**src/rtl/carrega_programa.sv**
```systemverilog
// carrega_programa: copies a process image from the HD into that process's
// instruction-memory partition, one word every two cycles.
module carrega_programa #(
  parameter int TAM_PARTICAO = 50,
  parameter int LARG_ENDER   = 9
) (
  input  logic                  clk,
  input  logic                  reset,
  input  logic                  inicio,
  input  logic [3:0]            trilha,
  input  logic [1:0]            id_proc,
  input  logic [5:0]            n_palavras,
  output logic [3:0]            hd_trilha,
  output logic [5:0]            hd_setor,
  input  logic [31:0]           hd_dado,
  output logic [LARG_ENDER-1:0] mi_ender,
  output logic [31:0]           mi_dado,
  output logic                  mi_we,
  output logic                  ocupado,
  output logic                  concluido
);

  typedef enum logic [1:0] {
    OCIOSO,
    LEITURA,
    ESCRITA,
    FIM
  } estado_t;

  estado_t               estado, proximo;
  logic [5:0]            n_reg;
  logic [5:0]            k;
  logic [5:0]            n_limitado;
  logic [LARG_ENDER-1:0] ender;
  logic [LARG_ENDER-1:0] base;
  logic [3:0]            trilha_reg;
  logic [5:0]            setor_reg;
  logic                  ultima;

  // Clamp the requested length to one partition and form the partition base.
  always_comb begin
    n_limitado = (int'(n_palavras) > TAM_PARTICAO) ? 6'(TAM_PARTICAO) : n_palavras;
    base       = LARG_ENDER'(int'(id_proc) * TAM_PARTICAO);
    ultima     = ((k + 6'd1) == n_reg);
  end

  // State register.
  always_ff @(posedge clk or posedge reset) begin
    if (reset) estado <= OCIOSO;
    else       estado <= proximo;
  end

  // Next-state decode.
  always_comb begin
    proximo = estado;
    unique case (estado)
      OCIOSO:  if (inicio) proximo = (n_limitado != 6'd0) ? LEITURA : FIM;
      LEITURA: proximo = ESCRITA;
      ESCRITA: proximo = ultima ? FIM : LEITURA;
      FIM:     proximo = OCIOSO;
      default: proximo = OCIOSO;
    endcase
  end

  // Datapath: captured parameters, word index, write address and HD address.
  // The sector register advances only when another read follows, so it
  // stops at the last sector read instead of running to N.
  always_ff @(posedge clk or posedge reset) begin
    if (reset) begin
      n_reg      <= '0;
      k          <= '0;
      ender      <= '0;
      trilha_reg <= '0;
      setor_reg  <= '0;
    end else begin
      unique case (estado)
        OCIOSO: begin
          if (inicio) begin
            n_reg <= n_limitado;
            k     <= '0;
            ender <= base;
            if (n_limitado != 6'd0) begin
              trilha_reg <= trilha;
              setor_reg  <= '0;
            end
          end
        end
        ESCRITA: begin
          k     <= k + 6'd1;
          ender <= ender + LARG_ENDER'(1);
          if (!ultima) setor_reg <= k + 6'd1;
        end
        default: ;
      endcase
    end
  end

  // Outputs decoded from registered state; data is a gated pass-through.
  always_comb begin
    hd_trilha = trilha_reg;
    hd_setor  = setor_reg;
    mi_ender  = ender;
    mi_we     = (estado == ESCRITA);
    mi_dado   = (estado == ESCRITA) ? hd_dado : '0;
    ocupado   = (estado == LEITURA) || (estado == ESCRITA);
    concluido = (estado == FIM);
  end

endmodule

```
**config.mk**
```make
export PLATFORM = ihp-sg13g2
export DESIGN_NAME = carrega_programa
export DESIGN_NICKNAME = d
export VERILOG_FILES = /design/src/rtl/carrega_programa.sv
export SDC_FILE = /design/constraint.sdc
export NUM_CORES = 1
export LEC_CHECK = 0
export BUFFER_PORTS_ARGS = -buffer_cell sg13g2_buf_2
export CELL_PAD_IN_SITES_DETAIL_PLACEMENT = 0
export CELL_PAD_IN_SITES_GLOBAL_PLACEMENT = 1
export CORE_MARGIN = 20
export CORE_UTILIZATION = 39
export CTS_CLUSTER_SIZE = 4
export DETAILED_ROUTE_END_ITERATION = 10
export GPL_ROUTABILITY_DRIVEN = 0
export PLACE_DENSITY = 0.83
export SLEW_MARGIN = 20
export SYNTH_ARGS = -nofsm -noshare
export SYNTH_HDL_FRONTEND = slang
export SYNTH_SLANG_ARGS = --single-unit
```
**constraint.sdc**
```tcl
create_clock -name clk -period 2 [get_ports clk]
set_input_delay 0.2 -clock clk [delete_from_list [all_inputs] [get_ports clk]]
set_output_delay 0.2 -clock clk [all_outputs]
set_load 0.05 [all_outputs]
```
# Yosys cells after proc, flatten, opt, wreduce, memory -nomap -nowiden
# Cells that the tools add are included.
# totals
reg_bits	33
in_bits	47
output_inout_bits	54
# classes
n_addsub	2
multipliers	1
order_cmp	1
n_eq_ne	7
muxes	14
reduce_logical	8
# ops
op	count
32-bit 2-to-1 mux	1
6-bit 2-to-1 mux	5
6-bit case mux with 2 select lines	2
9-bit case mux with 2 select lines	1
9-bit by 1-bit adder with 9-bit output (second input constant)	1
9-bit 2-to-1 mux	1
2-bit case mux with 4 select lines	1
2-bit by 5-bit multiplier with 7-bit output (second input constant)	1
6-bit by 1-bit adder with 6-bit output (second input constant)	1
6-bit equality test	1
6-bit greater-than comparator (second input constant)	1
2-bit 2-to-1 mux	3
2-bit != test (second input constant)	3
6-bit nonzero test	1
2-bit equality test (second input constant)	2
2-bit AND reduction	2
4-bit AND reduction	1
3-bit AND reduction	1
2-bit by 1-bit equality test with 1-bit output (second input constant)	1
2-bit logical NOT	1
2-bit nonzero test	1
1-bit logical OR	1

# Longest topological paths before layout
# Gate-level depths: netlist of run 1.
# logic_depth
ltp_word	6
mapped_depth	7
mapped_depth_nobuf	7

# Least setup slack after synthesis of run 1
# No wires, ideal clock.
# synth_path
kind	reg-to-output
startpoint	register estado[0]
endpoint	output mi_dado[22]
arrival_ps	1178
path_slack_ps	622
stages_incl_launch_ff	6
n_path_buf	1
path_cell_list	dfrbpq_1 inv_1 nand2_1 inv_1 buf_1 and2_1
# synth_via
elab_chain_len	2
# synth_lines
item	line_no	text
start, declared	30	estado_t estado, proximo;
start signal, assigned	50	else estado <= proximo;
2-bit equality test	n/a	
named net mi_we	18	output logic mi_we,
32-bit 2-to-1 mux	104	mi_dado = (estado == ESCRITA) ? hd_dado : '0;
end, declared	17	output logic [31:0] mi_dado,
# The timed path passes the listed nets, and every way through them passes these cells.

# Worst setup path in the final report of run 1
# layout_path
startpoint	register estado[0]
endpoint	output mi_dado[12]
# layout_via
elab_chain_len	2
# layout_lines
item	line_no
2-bit equality test	104
32-bit 2-to-1 mux	104
# No other way between the ends.

==> results.md, run 1 <==
Run status:
- The run finished with clean final reports.

Worst setup path:
- The data arrival time of the critical path is between 1 and 1.5 ns.
- The critical path class is flop to output pin.
- The reg-to-reg endpoint is hd_setor[2].
- The sort of element at the start of the critical path is a flop.
- The top fanout value on the critical path is 8.
- The kind of cell adding the most delay to the critical path is buffers and inverters.
- The startpoint identified for the worst register-to-register timing path is k[0].
- The worst register-to-register path has a setup slack of around 0.54 ns.
- The slowest stage of the critical path belongs to the cell sg13g2_dfrbpq_1.
- The count of buffer and inverter cells on the critical path is 5.
- The worst-case reg-to-reg path depth is 7.
- The critical path goes through inv_1 -> nand2_1 -> inv_1 -> buf_1 -> buf_1 -> and2_1 -> buf_2.
- On the worst path, the slowest cell contributes a delay of roughly 0.23 ns.
- STA classifies the critical path endpoint as an output pin.
- At the worst endpoint, the required time is around 1.8 ns.

Clock network:
- The number of buffers created by CTS is 9.
- The clock tree from TritonCTS is built.
- Clock latency on the worst-skew pair, taken at its later pin, is roughly 0.23 ns.
- In this run the clock root is driven by a sg13g2_buf_4.
- The number of gates resized after cts is 0.
- Clock-pin slew was measured on the worst setup and hold paths at ~0.040 ns.
- The worst-case clock buffer depth is 2.
- The number of hold buffers added after CTS was 0.
- The clock net sink count is 33.
- The H-tree was split into 3 levels.
- Once the clock tree was built, the setup fixing pass inserted 0 buffers.

Logic synthesis:
- The post-synthesis instance area is roughly 3600 um2.
- The library cell with the largest summed area after synthesis is sg13g2_dfrbpq_1.
- After synthesis, the netlist uses 29 different library cells.
- The average instance area after synthesis is around 16 um2.
- sg13g2_dfrbpq_1 is the most common cell in the netlist.
- Summing the sequential cell areas from Yosys gives a little under half of the chip area.
- Sorting the synthesized cells by area gives the leading types as sg13g2_dfrbpq_1 (45%), sg13g2_and2_1 (8.2%), sg13g2_mux2_1 (7.1%), sg13g2_o21ai_1 (6.9%), sg13g2_a21oi_1 (3.1%).
- The post-synthesis sequential element count is 33.
- In this run the biggest area consumer among cell types represents 45.4% of the synthesized area.
- The total of warnings raised by yosys is 1.
- Sorting the synthesized cells by how often they occur yields sg13g2_dfrbpq_1 (33), sg13g2_and2_1 (32), sg13g2_o21ai_1 (27).
- The cell count after synthesis is around 230.
- Synthesis produced a netlist with a net count of 274.
- The prevailing post-synth register cell is sg13g2_dfrbpq_1.

Run:
- The max-capacitance violation count is 0.

Floorplan:
- The total number of placement rows is 24.
- The number of tap instances is 0.
- For this configuration, the core starts out at a cell density of roughly two fifths.
- slightly above 100 I/O pins were placed.
- The floorplan step defined a die boundary enclosing 18400 um2.
- From bottom edge to top edge, the die measures between 100 and 150 um.
- The die boundary width is about 140 um.
- After floorplanning, the core was sized to cover ~8600 um2.

Final layout:
- The number of fill cells is 504.
- The layout overhead on the synthesized area is 32.0%.
- The repair_antennas step left the layout with diodes totalling 0.
- Summing all non-filler instances in the final layout gives an area of around 4700 um2.
- The combined area of the multi-input logic cells is approximately 1800 um2.
- The number of nets at the end of the flow is around 400.
- The flip-flop count of the largest register, all copies and words added is 9.
- The share of post-route cells with drive strength above 1 is roughly a third.
- The area used by sequential logic in the layout is between 1500 and 2000 um2.
- The core utilization of the finished layout is between 50% and 60%.
- The finished layout holds approximately 350 standard cells, fillers aside.

Global route:
- The initial antenna violation count is 0.
- The global router's overall resource usage is under 10%.
- The total overflow left after global routing is 0.
- The number of global-route vias before repair was slightly below 2000.
- The first global-routing pass estimated approximately 13 mm of wire.
- The pin count of the biggest net entering global routing is 9.

STA:
- The final number of hold-violating endpoints was 0.
- The max-fanout violation count was 0.
- The transition time at the pin with the least slew margin is about 0.32 ns.
- In this run the tightest slew margin relative to its limit is 87.1%.
- The count of endpoints failing setup in the final report is 0.
- The aggregate negative setup slack is 0 ns.
- The worst clock skew is approximately 0.0035 ns.
- The minimum hold slack is ~0.15 ns.
- The post-route minimum period is around 1.6 ns.
- Dividing the final minimum period by the clock period gives around four fifths.
- The final count of pins violating max slew is 0.
- Setup slack closes at 0.364 ns.
- Setup repair after global routing left no endpoint under its margin.
- Timing would allow up to 611 MHz.

Worst hold path:
- The worst hold path was traced through 3 stages.
- The path class of the tightest hold or removal check is input port to flop.
- The worst hold path terminates at n_reg[2].
- The startpoint of the lowest-slack hold path is n_palavras[2].

Placed design:
- The worst slack after detailed placement is around 0.55 ns.
- The port buffer count is 100.
- The placed instances occupy a cell area of 4530 um2.
- The post-DP HPWL is 7.41 mm.
- In this run, placement finished with an instance count of ~340.

Detailed routing:
- Using the TritonRoute via totals, the vias-per-cell ratio works out to 5.37.
- In this run the remaining antenna-violating nets after routing total 0.
- Detailed routing inserted a total of roughly 1900 vias.
- The routed wirelength normalized by instance count is approximately 25 um.
- The detailed-route DRC error count is 0.
- The pre-antenna-repair detailed-routing pass consisted of 4 iterations.
- The first routing iteration left 113 violations.
- The routed design has approximately 9.0 mm of wire.

Pwr:
- The leakage power total is 269 nW.
- The largest voltage drop on the vdd net is roughly 5.8 mV.
- In this run the power density over the cells is about 640 nW/um2.
- The final total power is about 3.0 mW.
## layout by cell type (no fill, tap or decap), types with 2 or more instances in the layout
cell             Yosys  routed
sg13g2_a21o_1        5       5
sg13g2_a21oi_1      12      12
sg13g2_a21oi_2       2       2
sg13g2_a22oi_1       5       5
sg13g2_and2_1       32      32
sg13g2_buf_1         7      20
sg13g2_buf_2         1     100
sg13g2_buf_4         0       9
sg13g2_dfrbpq_1     33      33
sg13g2_inv_1        17      24
sg13g2_mux2_1       14      14
sg13g2_nand2_1      13      13
sg13g2_nand2b_1      8       8
sg13g2_nand3_1       8       8
sg13g2_nand3b_1      3       3
sg13g2_nand4_1       2       2
sg13g2_nor2_1       12      12
sg13g2_nor3_1        6       6
sg13g2_nor4_2        2       2
sg13g2_o21ai_1      27      27
sg13g2_xnor2_1       4       4
sg13g2_xor2_1        6       6
## cell families (layout without fill, tap and decap cells)
| logic type | count (synthesis) | in the layout | share of synthesized area (%) |
|---|---|---|---|
| and+or+nand+nor | 93 | 93 | 24.4 |
| AOI/OAI and AO/OA | 51 | 51 | 14.1 |
| muxes | 14 | 14 | 7.14 |
| DFF | 33 | 33 | 45.4 |
| xor gates and xnor gates | 10 | 10 | 4.08 |
| buffers and inverters | 26 | 153 | 4.94 |
## worst max-delay path by stage
stage	startpoint	to	slack, ns	depth (start not counted)
4_1_cts	estado[0]	mi_dado[12]	0.32	7
3_3_place_gp	k[0]	hd_setor[4]	0.60	8
3_5_place_dp	k[0]	hd_setor[3]	0.55	8
6_report	estado[0]	mi_dado[12]	0.36	7
5_1_grt	estado[0]	mi_dado[12]	0.19	7
2_1_floorplan	estado[0]	mi_dado[22]	0.62	5
## routing by layer
layer   vias up  global-route usage [%]  part of all wire, %  wire length [um]
Metal1     1044                       -                    -                 -
Metal5        -                       0                    0                 0
Metal4        0                       0                 0.86                77
Metal2      842                    19.0                   62              5540
Metal3       15                    9.28                   37              3340
## report_power, final
group	internal [mW]	switching (mW)
combinational	0.463	0.841
clock	0.175	0.172
sequential	1.20	0.139
total	1.84	1.15
## worst min-delay path, stage by stage
cell            delay (ns)
sg13g2_buf_2          0.07
sg13g2_nand3_1        0.04
sg13g2_o21ai_1        0.04
## final cells by class
| class | count | share of cell area [%] |
|---|---|---|
| clock buffer | 9 | 2.78 |
| clock inverter | 7 | 0.811 |
| inverter | 17 | 1.97 |
| multi-input combinational | 168 | 37.6 |
| sequential | 33 | 34.4 |
| timing repair buffer | 120 | 22.4 |
Power figures use the tool's default switching activity.
==> run 2: changes to the inputs <==
Settings changed: CORE_UTILIZATION 39 to 33, PLACE_DENSITY 0.83 to 0.74.
Clock period 2 ns to 1.45 ns, I/O delays scaled along.
==> run 2 against run 1 <==
  * Global-route usage fell by 0.73 points
  * Hold slack got worse by 0.042 ns
  * First-iteration DRC count fell by 35%
  * Utilization fell by 7.7 points
  * Clock skew rose by 0.0042 ns
  * Non-clock buffer count rose by 7
  * Critical path depth fell by 1
  * Total power rose by 39%
  * Largest power group unchanged
  * Cell area rose by 1.5%
  * Critical path type is now flop to flop
==> results.md, run 2 (synthesis gave the netlist of run 1 again) <==
Final layout:
- The combined area of the multi-input logic cells came to 1770 um2 (about the same).
- Commonest cells after routing, fill and taps aside: sg13g2_buf_2 (103), sg13g2_and2_1 (32), sg13g2_dfrbpq_1 (32), sg13g2_o21ai_1 (27), sg13g2_buf_1 (23) (was sg13g2_buf_2 (100), sg13g2_dfrbpq_1 (33), sg13g2_and2_1 (32), sg13g2_o21ai_1 (27), sg13g2_inv_1 (24)).
- The number of fill cells is 647 (was 504).
- The post-layout instance count excluding filler cells was 361 (was 354).
- The most common cell after layout, fill and taps aside is sg13g2_buf_2 (unchanged).
- The number of diodes added for antenna fixing is 0 (unchanged).
- The number of nets at the end of the flow was 403 (was 396).
- The layout overhead on the synthesized area is 34.0% (was 32.0%).
- The area used by sequential logic in the layout came to 1620 um2 (about the same).
- The share of post-route cells with drive strength above 1 came to 34.3% (was 32.8%).
- The core utilization of the finished layout was 46.8% (was 54.5%).
- The flip-flop count of the largest register, all copies and words added is 9 (unchanged).

Clock network:
- The clock tree from TritonCTS is built (unchanged).
- The source-to-sink clock delay at the later pin of the worst-skew pair is 0.23 ns (about the same).
- The clock-pin transition on the worst setup and hold timing paths is 0.04 ns (about the same).
- The H-tree depth reported by CTS is 3 (unchanged).
- The number of hold buffers added after CTS was 0 (unchanged).
- The worst-case clock buffer depth came to 2 (unchanged).
- The clock net sink count came to 33 (unchanged).
- The number of post-CTS setup repair buffers is 0 (unchanged).
- The number of buffers created by CTS came to 9 (unchanged).
- The clock root buffer is sg13g2_buf_4 (unchanged).

Pwr:
- The part of the power in registers is 44.8% (about the same).
- The portion of total power attributed to the clock network is 11.6% (about the same).
- The power density relative to cell area came to 872 nW/um2 (was 637 nW/um2).
- The largest voltage drop on the vdd net is 4.35 mV (was 5.76 mV).
- The cell-internal power came to 2.56 mW (was 1.84 mW).
- The total net switching power is 1.59 mW (was 1.15 mW).
- The leakage power total is 360 nW (was 269 nW).
- The switching portion of total power is 38.4% (was 38.5%).
- The combinational power share is 43.6% (was 43.5%).

STA:
- The worst slew margin relative to its limit is 86.5% (was 87.1%).
- The final critical-path share of the clock period is a little over nine tenths.
- RSZ-0062 raised after global routing: false (unchanged).
- For this run, the top clock speed supported by timing is roughly 730 MHz.
- The smallest setup slack after layout came to 0.0864 ns (was 0.364 ns).
- The max-fanout violation count was 0 (unchanged).
- The post-route minimum period is ~1.4 ns.
- The final count of pins violating max slew is 0 (unchanged).
- The final number of hold-violating endpoints was 0 (unchanged).
- The aggregate negative setup slack is 0 ns (unchanged).
- The count of endpoints failing setup in the final report is 0 (unchanged).
- The minimum hold slack is 0.112 ns (was 0.155 ns).
- The worst clock skew is 0.00776 ns (was 0.00353 ns).
- The transition time at the pin with the least slew margin is 0.339 ns (was 0.323 ns).

Floorplan:
- The total number of placement rows is 26 (was 24).
- The chip height is 144 um (was 136 um).
- The die boundary width is 144 um (was 136 um).
- The starting utilization of the core area came to 34.9% (was 41.3%).
- The placeable core region is 10200 um2 (was 8620 um2).
- The number of top-level pins is 101 (unchanged).
- The number of tap instances was 0 (unchanged).
- The die footprint came to 20700 um2 (was 18400 um2).

Run status:
- Run status: finished, final reports clean (unchanged).

Detailed routing:
- The total length of routed Metal4 wires is 166 um (was 77 um).
- The antenna violation net count after detailed routing is 0 (unchanged).
- The overall routed net length came to 9.09 mm (was 8.95 mm).
- The average via count per standard cell is 5.41 (was 5.37).
- The total vias in the final route is 1954 (was 1901).
- The length of routed Metal3 wiring is 3.50 mm (was 3.34 mm).
- The total routed wire length on the Metal2 layer is 5.42 mm (was 5.54 mm).
- The detailed-route DRC error count was 0 (unchanged).
- The number of optimization iterations in the first detailed-route pass came to 4 (unchanged).
- The detailed router's first-iteration violation count was 74 (was 113).
- The routed wirelength normalized by instance count is 25.2 um (was 25.3 um).

Worst setup path:
- The count of buffer and inverter cells on the critical path is 0 (was 5).
- The critical path's slowest cell is sg13g2_dfrbpq_1 (unchanged).
- The sort of element at the start of the critical path is a flop (unchanged).
- The data arrival time of the critical path was 1.47 ns (was 1.44 ns).
- The top fanout value on the critical path is 8 (unchanged).
- The worst path required time came to 1.55 ns (was 1.80 ns).
- The critical path class was flop to flop (was flop to output pin).
- CP cell instances: and4_2 -> a21oi_2 -> or4_1 -> nor4_2 -> nor3_2 -> mux2_1 (was inv_1 -> nand2_1 -> inv_1 -> buf_1 -> buf_1 -> and2_1 -> buf_2).
- The maximum cell stage delay along the critical path was 0.25 ns (was 0.23 ns).
- The kind of end point of the critical path is a flop (was output pin).
- The kind of cell adding the most delay to the critical path is simple AND/OR/NAND/NOR gates (was buffers and inverters).

Placed design:
- The number of placed cells counting well taps was 345 (was 338).
- The post-DP HPWL was 7.45 mm (was 7.41 mm).
- The worst slack after detailed placement is 0.0647 ns (was 0.555 ns).
- The port buffer count is 100 (unchanged).

Run:
- The max-capacitance violation count is 0 (unchanged).

Global route:
- The number of global-route vias before repair is 1991 (was 1944).
- The total overflow reported by the global router is 0 (unchanged).
- The global-route wire length before repair is 13.4 mm (was 13.2 mm).
- The initial antenna violation count is 0 (unchanged).
- The global router's overall resource usage was 6.04% (was 6.77%).
- The pin count of the biggest net entering global routing was 9 (unchanged).

Worst hold path:
- The class of the tightest hold or removal check is input port to flop (unchanged).
run 2: cell count changes in the layout (fill, tap and decap cells not counted):
| cell | change |
|---|---|
| sg13g2_buf_1 | +3 |
| sg13g2_buf_2 | +3 |
| sg13g2_inv_1 | -2 |
| sg13g2_inv_2 | +2 |
| sg13g2_buf_4 | +1 |
| sg13g2_dfrbpq_1 | -1 |
| sg13g2_dfrbpq_2 | +1 |
| sg13g2_nand2_1 | -1 |
| sg13g2_nand2_2 | +1 |
run 2: path summary, 6_finish.rpt:
kind | start | endpoint | slack (ns) | depth (start not counted)
min in group asynchronous | reset | hd_trilha[0] | 0.25 | 2
min reg2reg | mi_ender[8] | mi_ender[8] | 0.30 | 1
max reg2reg | k[0] | hd_setor[1] | 0.09 | 6
max in group asynchronous | reset | mi_ender[8] | 0.83 | 4
max | k[0] | hd_setor[1] | 0.09 | 6
min | n_palavras[3] | n_reg[3] | 0.11 | 3
run 2: tightest hold or removal path: stages:
cell	delay, ns
sg13g2_buf_2	0.07
sg13g2_nand3_1	0.04
sg13g2_o21ai_1	0.05
run 2: power by group through the flow:
| stage | Sequential, mW | Combinational, mW | Clock (mW) |
|---|---|---|---|
| 2_1_floorplan | 2.11 | 1.03 | 0 |
| 3_3_place_gp | 1.87 | 1.80 | 0 |
| 3_5_place_dp | 1.88 | 1.81 | 0 |
| 4_1_cts | 1.86 | 1.83 | 0.492 |
| 5_1_grt | 1.90 | 1.94 | 0.532 |
| 6_report | 1.86 | 1.81 | 0.482 |
run 2: area by class of cell:
cell class	instances	share of cell area, %
Multi-Input combinational cell	168	37.1
Sequential cell	33	33.9
Timing Repair Buffer	127	23.4
Clock buffer	9	2.74
Inverter	17	2.02
Clock inverter	7	0.799
run 2: metrics by stage:
step	instance area [um2]	power, mW
floorplan	3560	3.14
global placement	4580	3.67
detailed placement	4580	3.69
CTS	4760	4.19
global route	4770	4.37
finish	4770	4.16
run 2: routing by layer:
layer | up-vias | share of wire [%] | track usage (%)
Metal1 | 1056 | - | -
Metal2 | 879 | 60 | 16.3
Metal3 | 19 | 39 | 8.73
Metal4 | 0 | 1.8 | 0
Metal5 | - | 0 | 0
run 2: timing repair:
item                                    in CTS  in global routing
pin swaps                                    0                  1
endpoints found under the hold margin        0                  0
endpoints found under the setup margin      29                 36
resized for setup                            5                  3
==> run 3: changes to the inputs <==
Settings changed: SETUP_SLACK_MARGIN set to 0.5.
==> run 3 against run 2 <==
  * Worst setup slack improved by 0.0079 ns
  * Clock power shrank 1%
  * Global-route usage grew 0.61 points
  * Routed wire length rose by 23%
  * Via count up 14%
  * Count of clock-buffer cells in the layout unchanged
  * First-iteration DRC count rose by 80%
  * Sequential cell count unchanged
  * Hold slack got worse by 0.015 ns
  * Cell area grew 33%
  * Highest routed layer unchanged
  * Clock skew down 0.0014 ns
  * Maximum frequency grew 0.58%
==> results.md, run 3 (synthesis gave the netlist of run 1 again) <==
STA:
- The max-fanout violation count came to 0 (unchanged).
- The post-route minimum period was 1.36 ns (about the same).
- The final count of pins violating max slew was 0 (unchanged).
- The aggregate negative setup slack is 0 ns (unchanged).
- The final critical-path share of the clock period is 93.5% (was 94.0%).
- The transition time at the pin with the least slew margin is 0.256 ns (was 0.339 ns).
- The worst clock skew is 0.00635 ns (was 0.00776 ns).
- The maximum achievable frequency was 738 MHz (was 733 MHz).
- The final number of hold-violating endpoints is 0 (unchanged).
- The worst slew margin relative to its limit was 89.8% (was 86.5%).
- The count of endpoints failing setup in the final report came to 0 (unchanged).
- RSZ-0062 raised after global routing: true (was false).

Global route:
- The total overflow reported by the global router came to 0 (unchanged).
- The global router's overall resource usage is 6.65% (was 6.04%).
- The global-route wire length before repair is 14.7 mm (was 13.4 mm).
- The number of global-route vias before repair is 2109 (was 1991).
- The pin count of the biggest net entering global routing is 9 (unchanged).
- The initial antenna violation count is 0 (unchanged).

Worst setup path:
- The critical path depth in cells is 6 (unchanged).
- The top fanout value on the critical path is 6 (was 8).
- The count of buffer and inverter cells on the critical path is 1 (was 0).
- The data arrival time of the critical path is 1.46 ns (was 1.47 ns).
- The maximum cell stage delay along the critical path is 0.24 ns (was 0.25 ns).
- The kind of cell adding the most delay to the critical path was simple AND/OR/NAND/NOR gates (unchanged).
- The critical path class was flop to flop (unchanged).
- The reg-to-reg startpoint is k[3] (was k[0]).
- The critical path's slowest cell was sg13g2_nor3_2 (was sg13g2_dfrbpq_1).
- The kind of end point of the critical path is a flop (unchanged).
- The worst path required time was 1.56 ns (was 1.55 ns).
- The start point of the critical path is k[3] (was k[0]).
- The sort of element at the start of the critical path is a flop (unchanged).
- The worst-case reg-to-reg path depth was 6 (unchanged).
- CP cell instances: nand4_1 -> buf_2 -> o21ai_1 -> nor4_2 -> nor3_2 -> mux2_1 (was and4_2 -> a21oi_2 -> or4_1 -> nor4_2 -> nor3_2 -> mux2_1).

Run:
- The max-capacitance violation count was 0 (unchanged).

Floorplan:
- The total number of placement rows was 26 (unchanged).
- The die footprint is 20700 um2 (unchanged).
- The die boundary width is 144 um (unchanged).
- The chip height is 144 um (unchanged).
- The number of top-level pins is 101 (unchanged).
- The placeable core region came to 10200 um2 (unchanged).
- The number of tap instances was 0 (unchanged).
- The starting utilization of the core area was 34.9% (unchanged).

Placed design:
- The post-DP HPWL is 7.51 mm (was 7.45 mm).
- The area of placed instances was 4660 um2 (was 4580 um2).
- The port buffer count is 100 (unchanged).

Final layout:
- Commonest cells after routing, fill and taps aside: sg13g2_buf_2 (74), sg13g2_buf_8 (51), sg13g2_and2_2 (32), sg13g2_buf_1 (31), sg13g2_o21ai_1 (27) (was sg13g2_buf_2 (103), sg13g2_and2_1 (32), sg13g2_dfrbpq_1 (32), sg13g2_o21ai_1 (27), sg13g2_buf_1 (23)).
- The number of nets at the end of the flow is 444 (was 403).
- The area of all placed cells without fillers was 6330 um2 (was 4770 um2).
- The flip-flop count of the largest register, all copies and words added is 9 (unchanged).
- The number of fill cells is 492 (was 647).
- The core utilization of the finished layout is 62.1% (was 46.8%).
- The combined area of the multi-input logic cells came to 1870 um2 (was 1770 um2).
- The area used by sequential logic in the layout is 1630 um2 (was 1620 um2).
- The number of diodes added for antenna fixing is 0 (unchanged).
- The share of post-route cells with drive strength above 1 came to 52.2% (was 34.3%).
- The most common cell after layout, fill and taps aside is sg13g2_buf_2 (unchanged).
- The layout overhead on the synthesized area is 77.8% (was 34.0%).

Detailed routing:
- The total vias in the final route is 2228 (was 1954).
- The number of optimization iterations in the first detailed-route pass is 4 (unchanged).
- The detailed router's first-iteration violation count is 133 (was 74).
- The total length of routed Metal4 wires is 384 um (was 166 um).
- The detailed-route DRC error count is 0 (unchanged).
- The total routed wire length on the Metal2 layer came to 6.85 mm (was 5.42 mm).
- The length of routed Metal3 wiring is 3.92 mm (was 3.50 mm).
- The antenna violation net count after detailed routing is 0 (unchanged).
- The overall routed net length is 11.2 mm (was 9.09 mm).
- The routed wirelength normalized by instance count was 27.8 um (was 25.2 um).
- The average via count per standard cell is 5.54 (was 5.41).

Pwr:
- The leakage power total was 321 nW (was 360 nW).
- The final total power is 5.36 mW (was 4.16 mW).
- The largest voltage drop on the vdd net was 6.41 mV (was 4.35 mV).
- The power density relative to cell area is 847 nW/um2 (was 872 nW/um2).

Clock network:
- The number of buffers created by CTS is 9 (unchanged).
- The clock net sink count is 33 (unchanged).
- The H-tree depth reported by CTS came to 3 (unchanged).
- The clock tree from TritonCTS is built (unchanged).
- The clock root buffer is sg13g2_buf_4 (unchanged).
- The worst-case clock buffer depth is 2 (unchanged).
- The clock-pin transition on the worst setup and hold timing paths is 0.04 ns (about the same).
- The source-to-sink clock delay at the later pin of the worst-skew pair is 0.23 ns (about the same).
- The number of hold buffers added after CTS is 0 (unchanged).

Run status:
- Run status: finished, final reports clean (unchanged).

Worst hold path:
- The number of cells traversed by the worst hold path is 3 (unchanged).
- The startpoint of the lowest-slack hold path is n_palavras[2] (was n_palavras[3]).
- The class of the tightest hold or removal check is input port to flop (unchanged).
run 3: cell types whose count changed in the layout (fill, tap and decap cells not counted), moves of 9 or more:
cell | before | now
sg13g2_buf_8 | 0 | 51
sg13g2_and2_2 | 0 | 32
sg13g2_buf_16 | 0 | 9
sg13g2_buf_2 | 103 | 74
sg13g2_and2_1 | 32 | 0
run 3: worst paths after layout:
| path | slack (ns) | end |
|---|---|---|
| max | 0.09 | hd_setor[5] |
| min | 0.1 | n_reg[2] |
| max reg2reg | 0.09 | hd_setor[5] |
| min reg2reg | 0.30 | hd_setor[4] |
| max in group asynchronous | 0.84 | n_reg[5] |
| min in group asynchronous | 0.20 | k[4] |
run 3: through the flow:
step                      std cells  setup WS, ns  hold WS [ns]
after global routing            402        0.0243        0.0939
after global placement          346         0.178         0.291
final                           402        0.0943        0.0968
after CTS                       385         0.154        0.0931
after floorplan                 227         0.214         0.244
after detailed placement        346         0.145         0.288
run 3: timing repair:
action	4_1_cts	5_1_grt
cloned	0	0
pin swaps	20	22
gates resized for setup	114	43
setup buffers	23	17
endpoints found under the setup margin	66	61
run 3: where the power goes:
group / internal (mW) / switching (mW)
combinational: 1.57 / 1.46
sequential: 1.68 / 0.175
clock: 0.242 / 0.235
run 3: area by class of cell:
class                      instances  share of cell area (%)
multi-input combinational        168                    29.6
clock inverter                     7                   0.602
timing repair buffer             168                    40.3
sequential                        33                    25.8
clock buffer                       9                    2.06
inverter                          17                    1.66
run 3: tightest hold or removal path: cells and delay by family:
family	cells	cell delay, ns
compound gates	1	0.04
buf+inv	1	0.07
simple gates	1	0.04
run 3: layer usage:
| layer | part of all wire (%) | global-route usage [%] | up-vias |
|---|---|---|---|
| Metal1 | - | - | 1140 |
| Metal2 | 61 | 18.3 | 1032 |
| Metal3 | 35 | 9.36 | 56 |
| Metal4 | 3.4 | 0 | 0 |
| Metal5 | 0 | 0 | - |
